**src/rtl/fetch_pc_unit_pkg.sv**
```systemverilog
// Shared fetch definitions: FSM states, opcode constants, reset PC and B-type immediate decode.
package fetch_pc_unit_pkg;

    typedef enum logic {
        ST_BOOT = 1'b0,
        ST_RUN  = 1'b1
    } fetch_state_t;

    localparam logic [6:0]  OPC_BRANCH       = 7'b1100011;
    localparam logic [31:0] RESET_PC_DEFAULT = 32'h4000_0000;

    // Sign-extended B-type branch offset.
    function automatic logic [31:0] imm_b(input logic [31:0] inst);
        return {{20{inst[31]}}, inst[7], inst[30:25], inst[11:8], 1'b0};
    endfunction

endpackage

```
**src/rtl/fetch_pc_unit_branch_history_table.sv**
```systemverilog
// Table of 2-bit saturating taken/not-taken counters, one lookup port and one update port.
module branch_history_table #(
    parameter int IDX_W = 6
) (
    input  logic             clk,
    input  logic             rst,
    input  logic [IDX_W-1:0] lookup_idx,
    output logic             lookup_taken,
    input  logic             upd_valid,
    input  logic [IDX_W-1:0] upd_idx,
    input  logic             upd_taken
);

    localparam int ENTRIES = 2 ** IDX_W;

    logic [1:0] ctr [ENTRIES];

    always_ff @(posedge clk or negedge rst) begin
        if (!rst) begin
            for (int i = 0; i < ENTRIES; i++) begin
                ctr[i] <= 2'b01;
            end
        end else if (upd_valid) begin
            if (upd_taken && ctr[upd_idx] != 2'b11) begin
                ctr[upd_idx] <= ctr[upd_idx] + 2'd1;
            end else if (!upd_taken && ctr[upd_idx] != 2'b00) begin
                ctr[upd_idx] <= ctr[upd_idx] - 2'd1;
            end
        end
    end

    // Reads registered state, so a same-cycle update is not yet visible here.
    assign lookup_taken = ctr[lookup_idx][1];

endmodule

```
**src/rtl/fetch_pc_unit.sv**
```systemverilog
// IF-stage PC generator: BOOT/RUN FSM, pc_q and next-PC mux (redirect > stall > predict > PC+4).
// Define BRANCH_PREDICT_EN to add the BHT-based B-type predictor; otherwise static not-taken.
module fetch_pc_unit
    import fetch_pc_unit_pkg::*;
#(
    parameter logic [31:0] RESET_PC  = RESET_PC_DEFAULT,
    parameter int          BHT_IDX_W = 6
) (
    input  logic        clk,
    input  logic        rst,
    input  logic        stall,
    input  logic        redirect_valid,
    input  logic [31:0] redirect_pc,
    output logic [31:0] imem_addr,
    input  logic [31:0] imem_dout,
    output logic [31:0] if_pc,
    output logic        if_valid,
    output logic        if_pred_taken,
    input  logic        upd_valid,
    input  logic [31:0] upd_pc,
    input  logic        upd_taken,
    output logic        dbg_state
);

    fetch_state_t state;
    logic [31:0]  pc_q;
    logic [31:0]  pc_next;
    logic         pred_hit;

`ifdef BRANCH_PREDICT_EN
    logic bht_taken;

    branch_history_table #(
        .IDX_W(BHT_IDX_W)
    ) u_bht (
        .clk         (clk),
        .rst         (rst),
        .lookup_idx  (pc_q[BHT_IDX_W+1:2]),
        .lookup_taken(bht_taken),
        .upd_valid   (upd_valid),
        .upd_idx     (upd_pc[BHT_IDX_W+1:2]),
        .upd_taken   (upd_taken)
    );

    assign pred_hit = if_valid && !stall && (imem_dout[6:0] == OPC_BRANCH) && bht_taken;

    logic unused_pred;
    assign unused_pred = ^{redirect_pc[1:0], upd_pc[31:BHT_IDX_W+2], upd_pc[1:0], imem_dout[24:12]};
`else
    assign pred_hit = 1'b0;

    logic unused_static;
    assign unused_static = ^{redirect_pc[1:0], imem_dout, upd_valid, upd_pc, upd_taken};
`endif

    always_comb begin
        pc_next = pc_q;
        if (redirect_valid) begin
            pc_next = {redirect_pc[31:2], 2'b00};
        end else if (stall) begin
            pc_next = pc_q;
        end else if (pred_hit) begin
            pc_next = pc_q + imm_b(imem_dout);
        end else begin
            pc_next = pc_q + 32'd4;
        end
    end

    // Memory is sync-read: the address for the word seen next cycle goes out now.
    assign imem_addr = (state == ST_BOOT) ? RESET_PC : pc_next;
    assign if_pc     = pc_q;
    assign dbg_state = state;

    always_ff @(posedge clk or negedge rst) begin
        if (!rst) begin
            state         <= ST_BOOT;
            pc_q          <= RESET_PC;
            if_valid      <= 1'b0;
            if_pred_taken <= 1'b0;
        end else begin
            case (state)
                ST_BOOT: begin
                    pc_q          <= RESET_PC;
                    if_valid      <= 1'b1;
                    if_pred_taken <= 1'b0;
                    state         <= ST_RUN;
                end
                ST_RUN: begin
                    if (redirect_valid) begin
                        pc_q          <= pc_next;
                        if_valid      <= 1'b1;
                        if_pred_taken <= 1'b0;
                    end else if (!stall) begin
                        pc_q          <= pc_next;
                        if_valid      <= 1'b1;
                        if_pred_taken <= pred_hit;
                    end
                end
                default: state <= ST_BOOT;
            endcase
        end
    end

endmodule

```
**config.mk**
```make
export PLATFORM = asap7
export DESIGN_NAME = fetch_pc_unit
export DESIGN_NICKNAME = d
export VERILOG_FILES = /design/src/rtl/fetch_pc_unit_pkg.sv /design/src/rtl/fetch_pc_unit_branch_history_table.sv /design/src/rtl/fetch_pc_unit.sv
export SDC_FILE = /design/constraint.sdc
export NUM_CORES = 1
export LEC_CHECK = 0
export ABC_AREA = 1
export ABC_CLOCK_PERIOD_IN_PS = 245
export BUFFER_PORTS_ARGS = -buffer_cell BUFx2_ASAP7_75t_R
export CAP_MARGIN = 20
export CORE_ASPECT_RATIO = 0.75
export CORE_MARGIN = 1
export CORE_UTILIZATION = 40
export CORNER = BC
export CTS_CLUSTER_SIZE = 8
export DETAILED_ROUTE_END_ITERATION = 8
export GPL_ROUTABILITY_DRIVEN = 1
export PLACE_DENSITY = 0.71
export SLEW_MARGIN = 0
export SYNTH_ARGS = -nofsm -noshare
export SYNTH_HDL_FRONTEND = slang
export SYNTH_SLANG_ARGS = --single-unit
```
**constraint.sdc**
```tcl
# times in ps, capacitances in fF
create_clock -name clk -period 245 [get_ports clk]
set_input_delay 24.5 -clock clk [delete_from_list [all_inputs] [get_ports clk]]
set_output_delay 24.5 -clock clk [all_outputs]
set_load 10 [all_outputs]
```
==> impl_metrics.toml, run 1 <==
[outcome]
status = "complete, but fails checks"
violations = "setup timing"

[power_and_ir_drop]
internal_power_uw = 328
p_sw_uw = 279
peakVddDrop_mv = 3.04
p_comb_share_pct = 49.8
pwr-share-seq_pct = 29.2
powerDensity_mw_per_mm2 = 9660
p_leak_nw = 35.5
power.total_uw = 607
switching_share_pct = 45.9
p_clk_share_pct = 21.0

[synth]
synth-seq-area-share_pct = 30.6
synthesis.area_um2 = 42.1
synthCells = 332
yosys.cell_types.count = 29
synth_area_leaders = "DFFASRHQNx1, AOI21x1, OAI21x1"
yosysWarnings = 1
yosys_register_bits = 34
avgSynthCellArea_um2 = 0.127
synth.most_common_cell = "AOI21x1"
synth_ff_type = "DFFASRHQNx1"
async_flop_share_pct = 100
yosysTopAreaCellShare_pct = 30.6
synth_top_area_cell = "DFFASRHQNx1"
synth_common_cells = "AOI21x1, INVx1, NAND2x1, OAI21x1, DFFASRHQNx1"

[sta]
maxSlewViolCount = 0
fin_crit_sh_pct = 105
finalSetupViolCount = 20
timing.final.crit_period_ps = 258
hold_viol_final = 0
max-slew-margin-rel_pct = 62.6
tightest_slew_ps = 120
fin_tns_setup_ps = -158
timing.fmax_mhz = 3870
skew_ps = 2.14
finalWorstSetupSlack_ps = -13.4
rsz0062_at_grt = "true"

[place]
place_ws_ps = 13.3
placed_cells = 529
port_buffers = 99
gp_congestion = 0.555
hpwl_um = 815

[worst_setup_path]
r2r-start = "if_pc[8]$_DFFE_PN0P_"
crit_required_ps = 221
worstPathArrival_ps = 234
worst-r2r-setup-slack_ps = 44
worst-path-max-fanout = 5
end_kind = "output pin"
cp-start-kind = "flop"
crit_type = "flop to output pin"
cp-startpoint = "if_pc[8]$_DFFE_PN0P_"

[finish]
area_growth_pct = 49.2
n_antenna_cell = 0
fin_cells = 599
seqCellArea_um2 = 12.9
final.fill_count = 525
drive_above_1_share_pct = 49.0
fin_nets = 637
multi_input_area_um2 = 27.4

[global_routing]
grt_max_degree = 35
grt_pass1_vias = 3475
grt_usage_pct = 8.60
grt_pass1_wl_um = 1680
grt-ovfl-total = 0

[die]
start_util_pct = 41.4
coreArea_um2 = 102
dieArea_um2 = 151
die_y_um = 10.9
num_io_pins = 169
die_x_um = 13.9
num_rows = 32

[route]
drc = 0
routedWlPerCell_um = 1.78
drt_first_iter_violations = 55
dr_wl_m4_um = 109
via_per_inst = 6.26
wl_m2_um = 406
finalWirelength_um = 1070
vias = 3751
drt_first_pass_iters = 4
wl_m3_um = 501
antenna_left = 0

[clock_tree]
path_clk_slew_ps = 16
cts_buffers = 5
cts-root-buf = "BUFx4"
clockBufferDepth = 2
htreeDepth = 2
cts_tree = "done"
clk_latency_ps = 41
clock_sinks = 34

[flow_run]
drv_cap = 0

[worst_hold_path]
hold_path_class = "input pin to asynchronous set/reset pin"
## through the flow
step / hold slack [ps] / util, % / cell area [um^2]
6_report: 1.84 / 61.8 / 62.9
5_1_grt: 2.24 / 61.8 / 62.9
4_1_cts: 0.250 / 60.3 / 61.3
3_5_place_dp: 39.1 / 52.1 / 53.0
3_3_place_gp: 38.6 / 52.1 / 53.0
2_1_floorplan: -1.29 / - / 43.6
## layout make-up
| type | count | area share [%] |
|---|---|---|
| clock buffers | 7 | 1.04 |
| repair buffers | 176 | 25.6 |
| well taps | 64 | 2.97 |
| flip-flops and latches | 34 | 20.5 |
| multi-input cells | 231 | 43.5 |
| tie cells | 36 | 2.50 |
| inverters | 51 | 3.80 |
## what timing repair did
item                                    in CTS  in global routing
setup buffers                               30                 10
pin swaps                                   32                 25
gates resized for setup                     92                 19
cloned                                       0                  0
endpoints found under the hold margin       22                  1
endpoints found under the setup margin      26                 28
hold buffers                                22                  1
## critical path: stages, from the launching register on
cell,delay (ps)
DFFASRHQNx1,56
INVx2,15
NAND2x2,15
NOR3x2,15
BUFx6f,20
NAND3x2,20
OR2x2,19
AOI21x1,8
BUFx6f,18
## placed cells by master, fill, tap and decap left out, types with 3 or more instances in the layout
master / instances
AND2x2: 6
AND3x1: 8
AO21x1: 7
AO32x1: 4
AOI21x1: 47
BUFx2: 96
BUFx3: 46
BUFx4: 5
BUFx6f: 36
DFFASRHQNx1: 34
INVx1: 42
INVx2: 7
NAND2x1: 29
NAND2x2: 15
NAND3x1: 3
NAND3x2: 7
NOR2x1: 20
NOR2x2: 12
NOR3x1: 4
OA21x2: 18
OAI21x1: 35
OR2x2: 3
TIEHIx1: 35
XOR2x2: 6
## kinds of logic (layout without fill, tap and decap cells)
kind of cell    Yosys count  in the layout  synth area share, %
simple gates            113            113                 28.5
xor+xnor                  7              7                 2.70
compound gates          111            111                 29.6
other cells               2             36                0.208
flops                    34             34                 30.6
buf+inv                  65            234                 8.34
## power groups by stage
stage / registers (mW) / clock network, mW / logic (mW)
2_1_floorplan: 0.181 / 0 / 0.194
3_3_place_gp: 0.181 / 0 / 0.253
3_5_place_dp: 0.181 / 0 / 0.254
4_1_cts: 0.177 / 0.130 / 0.293
5_1_grt: 0.178 / 0.137 / 0.312
6_report: 0.177 / 0.128 / 0.303
## layer usage
metal / part of all wire [%] / vias to the layer above / track usage [%]
M7: 0 / - / 0
M6: 0 / 0 / 0
M5: 4.6 / 0 / 2.98
M4: 10 / 66 / 2.49
M3: 47 / 242 / 16.2
M2: 38 / 2008 / 20.5
M1: - / 1435 / -
## sequential cells by signal, summed over array words and instances, names as in the netlist
register / flops
dbg_state: 1
if_pc: 32
if_valid: 1
## path summary, 6_finish.rpt
kind,depth (start not counted),end
worst min register to register,2,if_pc[0]$_DFFE_PN0P_
worst min-delay path,1,if_pc[21]$_DFFE_PN0P_
worst max register to register,10,if_pc[27]$_DFFE_PN0P_
min in group clk,2,if_pc[10]$_DFFE_PN0P_
worst max-delay path,8,imem_addr[21]
max in group asynchronous,1,if_pc[30]$_DFFE_PN1P_
Note: power is estimated with default switching activity, not from simulation.
==> inputs of run 2 (changes only) <==
--- a/config.mk
+++ b/config.mk
@@ -5,7 +5,6 @@
 export SDC_FILE = /design/constraint.sdc
 export NUM_CORES = 1
 export LEC_CHECK = 0
-export ABC_AREA = 1
 export ABC_CLOCK_PERIOD_IN_PS = 245
 export BUFFER_PORTS_ARGS = -buffer_cell BUFx2_ASAP7_75t_R
 export CAP_MARGIN = 20
@@ -16,7 +15,7 @@
 export CTS_CLUSTER_SIZE = 8
 export DETAILED_ROUTE_END_ITERATION = 8
 export GPL_ROUTABILITY_DRIVEN = 1
-export PLACE_DENSITY = 0.71
+export PLACE_DENSITY = 0.75
 export SLEW_MARGIN = 0
 export SYNTH_ARGS = -nofsm -noshare
 export SYNTH_HDL_FRONTEND = slang
==> impl_metrics.toml, run 2 <==
[place]
port_buffers = 99
placed_area_um2 = 47.6
hpwl_um = 719
placed_cells = 480
gp_congestion = 0.570

[global_routing]
grt_pass1_vias = 3045
grt_usage_pct = 8.94
grt_pass1_wl_um = 1450
grt-ovfl-total = 0
grt_max_degree = 26

[worst_setup_path]
end_kind = "output pin"
cp_slowest_cell = "DFFASRHQNx1"
worstPathArrival_ps = 264
crit_chain = "OR4x1 > OR4x1 > BUFx6f > OR4x1 > OR3x1 > AND3x4 > BUFx6f"
worst-path-max-fanout = 10
r2r-start = "if_pc[14]$_DFFE_PN0P_"
cp_slowest_stage_delay_ps = 48
worstSetupPathDepth = 7
crit_top_cell = "OR4x1"
cp.buffers_inverters = 2
ff2ff_path_depth = 6
cp_top_family = "simple AND/OR/NAND/NOR gates"
cp-start-kind = "flop"
worst-r2r-setup-slack_ps = 14
crit_type = "flop to output pin"
r2r-end = "if_pc[22]$_DFFE_PN0P_"
cp-startpoint = "if_pc[6]$_DFFE_PN0P_"
cp-endpoint = "imem_addr[31]"
crit_required_ps = 221

[die]
coreArea_um2 = 82.9
num_io_pins = 169
die_y_um = 9.99
num_rows = 29
die_x_um = 12.7
start_util_pct = 41.1
dieArea_um2 = 126

[outcome]
status = "complete, but fails checks"
violations = "setup timing"

[route]
wl_m3_um = 432
drt_first_iter_violations = 82
finalWirelength_um = 940
wl_m2_um = 362
drc = 0
dr_wl_m4_um = 96
drt_first_pass_iters = 5
vias = 3330
antenna_left = 0
via_per_inst = 6.42
routedWlPerCell_um = 1.81

[sta]
hold_viol_final = 0
rsz0062_at_grt = "true"
fin_crit_sh_pct = 118
tightest_slew_ps = 76.8
finalWorstSetupSlack_ps = -43.4
timing.final.crit_period_ps = 288
max-slew-margin-rel_pct = 76.0
maxSlewViolCount = 0
timing.fmax_mhz = 3470
skew_ps = 3.65
finalSetupViolCount = 29

[power_and_ir_drop]
peakVddDrop_mv = 3.46
powerDensity_mw_per_mm2 = 10500
p_leak_nw = 33.7

[clock_tree]
path_clk_slew_ps = 24
clk_latency_ps = 38
clockBufferDepth = 2
htreeDepth = 2
clock_sinks = 34
cts_tree = "done"
cts-root-buf = "BUFx2"
cts_buffers = 5

[finish]
n_antenna_cell = 0
final_common_cell = "BUFx2"
final_area_um2 = 53.5
mostFrequentLayoutCells = "BUFx2, BUFx3, INVx1"
fin_cells = 519
drive_above_1_share_pct = 52.9
largest_reg_flops = 32
area_growth_pct = 57.1
fin_nets = 562

[synth]
yosys_register_bits = 34
synth_ff_type = "DFFASRHQNx1"
yosysWarnings = 1
synth.most_common_cell = "INVx1"
synth_common_cells = "INVx1, DFFASRHQNx1, OR3x1, AND2x2"
yosysTopAreaCellShare_pct = 37.8
avgSynthCellArea_um2 = 0.130
synth-seq-area-share_pct = 37.8
async_flop_share_pct = 100
synth_area_leaders = "DFFASRHQNx1, OR3x1, INVx1"
synthCells = 261
synth_top_area_cell = "DFFASRHQNx1"
yosys.cell_types.count = 28
synthesis.area_um2 = 34.1

[flow_run]
drv_cap = 0

[worst_hold_path]
hold_path_class = "input pin to asynchronous set/reset pin"
## run 2: metrics by stage
| step | TNS (ps) | utilization (%) | worst slack [ps] | hold WS (ps) | total power, mW |
|---|---|---|---|---|---|
| after global placement | -39.3 | 57.4 | -8.28 | 34.6 | 0.388 |
| after global routing | -1005 | 64.6 | -49.8 | 1.22 | 0.579 |
| after CTS | -736 | 63.1 | -42.4 | 0.274 | 0.560 |
| after floorplan | -30.7 | - | -6.87 | -1.29 | 0.323 |
| final | -805 | 64.6 | -43.4 | 2.77 | 0.563 |
| after detailed placement | -54.6 | 57.4 | -10.9 | 35.1 | 0.390 |
## run 2: kinds of logic (layout without fill, tap and decap cells)
group	after synthesis	count (layout)	synth area share, %
other	2	36	0.257
buffers and inverters	56	222	8.73
AO/OA/AOI/OAI	65	65	23.4
flip-flops	34	34	37.8
AND/OR/NAND/NOR	97	97	26.5
XOR/XNOR	7	7	3.34
## run 2: worst min-delay path by stage
stage,from,endpoint,slack (ps),depth (start not counted)
2_1_floorplan,rst,if_pc[30]$_DFFE_PN1P_,-1,0
3_3_place_gp,rst,if_pc[6]$_DFFE_PN0P_,35,1
3_5_place_dp,rst,if_pc[6]$_DFFE_PN0P_,35,1
4_1_cts,redirect_pc[18],if_pc[18]$_DFFE_PN0P_,0.3,3
5_1_grt,redirect_pc[2],if_pc[2]$_DFFE_PN0P_,1,2
6_report,rst,if_pc[1]$_DFFE_PN0P_,3,2
## run 2: area by class of cell
type / instances / area (um^2)
flip-flops and latches: 34 / 12.9
repair buffers: 175 / 16.2
tie cells: 36 / 1.57
multi-input cells: 169 / 18.6
fillers: 435 / 29.4
inverters: 39 / 1.71
clock buffers: 8 / 0.846
well taps: 58 / 1.69
## run 2: where the power goes
part           internal (mW)  switching, mW  total (mW)  leakage [nW]
clock network         0.0784         0.0717       0.150         0.641
registers              0.152        0.00854       0.160          3.67
logic                  0.100          0.152       0.252          29.4
## run 2: timing repair
item,in CTS,in global routing
hold endpoints to repair,29,6
pin swaps,19,12
resized for setup,90,9
setup buffers,8,7
endpoints found under the setup margin,26,29
hold buffers,11,6
## run 2: per-layer routing
| layer | part of all wire [%] | global-route usage (%) | up-vias |
|---|---|---|---|
| M1 | - | - | 1277 |
| M2 | 39 | 20.9 | 1773 |
| M3 | 46 | 16.4 | 222 |
| M4 | 10 | 3.18 | 58 |
| M5 | 5.1 | 3.39 | 0 |
| M6 | 0 | 0 | 0 |
| M7 | 0 | 0 | - |
==> inputs of run 3 (changes only) <==
--- a/config.mk
+++ b/config.mk
@@ -16,6 +16,7 @@
 export DETAILED_ROUTE_END_ITERATION = 8
 export GPL_ROUTABILITY_DRIVEN = 1
 export PLACE_DENSITY = 0.75
+export RECOVER_POWER = 25
 export SLEW_MARGIN = 0
 export SYNTH_ARGS = -nofsm -noshare
 export SYNTH_HDL_FRONTEND = slang
==> impl_metrics.toml, run 3 (synthesized netlist as in run 2, its figures left out) <==
[route]
antenna_left = 0
drc = 0
via_per_inst = 6.42
finalWirelength_um = 940
wl_m3_um = 432
drt_first_iter_violations = 82
vias = 3330
drt_first_pass_iters = 5
routedWlPerCell_um = 1.81
wl_m2_um = 362
dr_wl_m4_um = 96

[clock_tree]
cts-root-buf = "BUFx2"
clk_latency_ps = 38
path_clk_slew_ps = 24
cts_buffers = 5
clockBufferDepth = 2
clock_sinks = 34
cts_tree = "done"
htreeDepth = 2

[place]
gp_congestion = 0.570
port_buffers = 99
placed_cells = 480
hpwl_um = 719

[worst_setup_path]
crit_required_ps = 221
cp-start-kind = "flop"
worst-r2r-setup-slack_ps = 14
crit_type = "flop to output pin"
r2r-start = "if_pc[14]$_DFFE_PN0P_"
ff2ff_path_depth = 6
crit_chain = "OR4x1 > OR4x1 > BUFx6f > OR4x1 > OR3x1 > AND3x4 > BUFx6f"
cp_top_family = "simple AND/OR/NAND/NOR gates"
worstPathArrival_ps = 264
cp.buffers_inverters = 2
r2r-end = "if_pc[22]$_DFFE_PN0P_"
cp_slowest_stage_delay_ps = 48
end_kind = "output pin"
worst-path-max-fanout = 10
crit_top_cell = "OR4x1"
worstSetupPathDepth = 7
cp_slowest_cell = "DFFASRHQNx1"

[sta]
fin_tns_setup_ps = -805
maxSlewViolCount = 0
timing.final.crit_period_ps = 288
finalSetupViolCount = 29
tightest_slew_ps = 76.3
finalWorstSetupSlack_ps = -43.4
hold_viol_final = 0
max-slew-margin-rel_pct = 76.1
rsz0062_at_grt = "true"
fin_crit_sh_pct = 118
timing.fmax_mhz = 3470
skew_ps = 3.65

[flow_run]
drv_cap = 0

[die]
coreArea_um2 = 82.9
die_y_um = 9.99
num_io_pins = 169
num_rows = 29
die_x_um = 12.7
start_util_pct = 41.1
dieArea_um2 = 126

[global_routing]
grt_usage_pct = 8.94
grt_pass1_vias = 3045
grt_max_degree = 26
grt_pass1_wl_um = 1450
grt-ovfl-total = 0

[finish]
area_growth_pct = 57.1
largest_reg_flops = 32
fin_cells = 519
final_common_cell = "BUFx2"
utilization_pct = 64.5
fin_nets = 562
mostFrequentLayoutCells = "BUFx2, BUFx3, INVx1"
n_antenna_cell = 0
drive_above_1_share_pct = 52.9

[outcome]
status = "complete, but fails checks"
violations = "setup timing"

[power_and_ir_drop]
p_leak_nw = 33.7
power.total_uw = 563
peakVddDrop_mv = 3.46
powerDensity_mw_per_mm2 = 10500

[worst_hold_path]
hold_path_class = "input pin to asynchronous set/reset pin"
-- run 3: cell types whose count changed in the layout (fill, tap and decap cells not counted) --
| cell | change |
|---|---|
| BUFx2 | +1 |
| BUFx3 | -1 |
-- run 3: where the power goes --
group	switching (mW)	total [mW]	leakage [nW]	internal (mW)
clock	0.0717	0.150	0.641	0.0784
combinational	0.152	0.252	29.4	0.100
sequential	0.00854	0.160	3.67	0.152
-- run 3: worst max path at each step --
| stage | start | to | slack [ps] |
|---|---|---|---|
| 3_3_place_gp | if_pc[16]$_DFFE_PN0P_ | imem_addr[22] | -8 |
| 4_1_cts | if_pc[15]$_DFFE_PN0P_ | imem_addr[22] | -42 |
| 6_report | if_pc[6]$_DFFE_PN0P_ | imem_addr[31] | -43 |
| 5_1_grt | if_pc[6]$_DFFE_PN0P_ | imem_addr[31] | -50 |
| 3_5_place_dp | if_pc[15]$_DFFE_PN0P_ | imem_addr[22] | -11 |
| 2_1_floorplan | if_pc[2]$_DFFE_PN0P_ | imem_addr[22] | -7 |
-- run 3: repair_timing --
action,4_1_cts,5_1_grt
gates resized for setup,90,9
pin swaps,19,12
cloned,0,0
setup buffers,8,7
setup endpoints to repair,26,29
endpoints found under the hold margin,29,6
hold buffers,11,6
-- run 3: final cells by class --
type / instances / area [um^2]
fillers: 436 / 29.4
tie cells: 36 / 1.57
inverters: 39 / 1.71
flip-flops and latches: 34 / 12.9
repair buffers: 175 / 16.2
well taps: 58 / 1.69
clock buffers: 8 / 0.846
multi-input cells: 169 / 18.6
-- run 3: layer usage --
layer / part of all wire (%) / global-route usage, %
M3: 46 / 16.4
M2: 39 / 20.9
M6: 0 / 0
M7: 0 / 0
M4: 10 / 3.18
M5: 5.1 / 3.39
-- run 3: stage by stage --
stage          setup WS (ps)  hold slack (ps)  instance area [um^2]
4_1_cts                -42.4            0.274                  52.3
3_5_place_dp           -10.9             35.1                  47.6
6_report               -43.4             2.72                  53.5
5_1_grt                -49.8             1.22                  53.5
2_1_floorplan          -6.87            -1.29                  35.9
3_3_place_gp           -8.28             34.6                  47.6
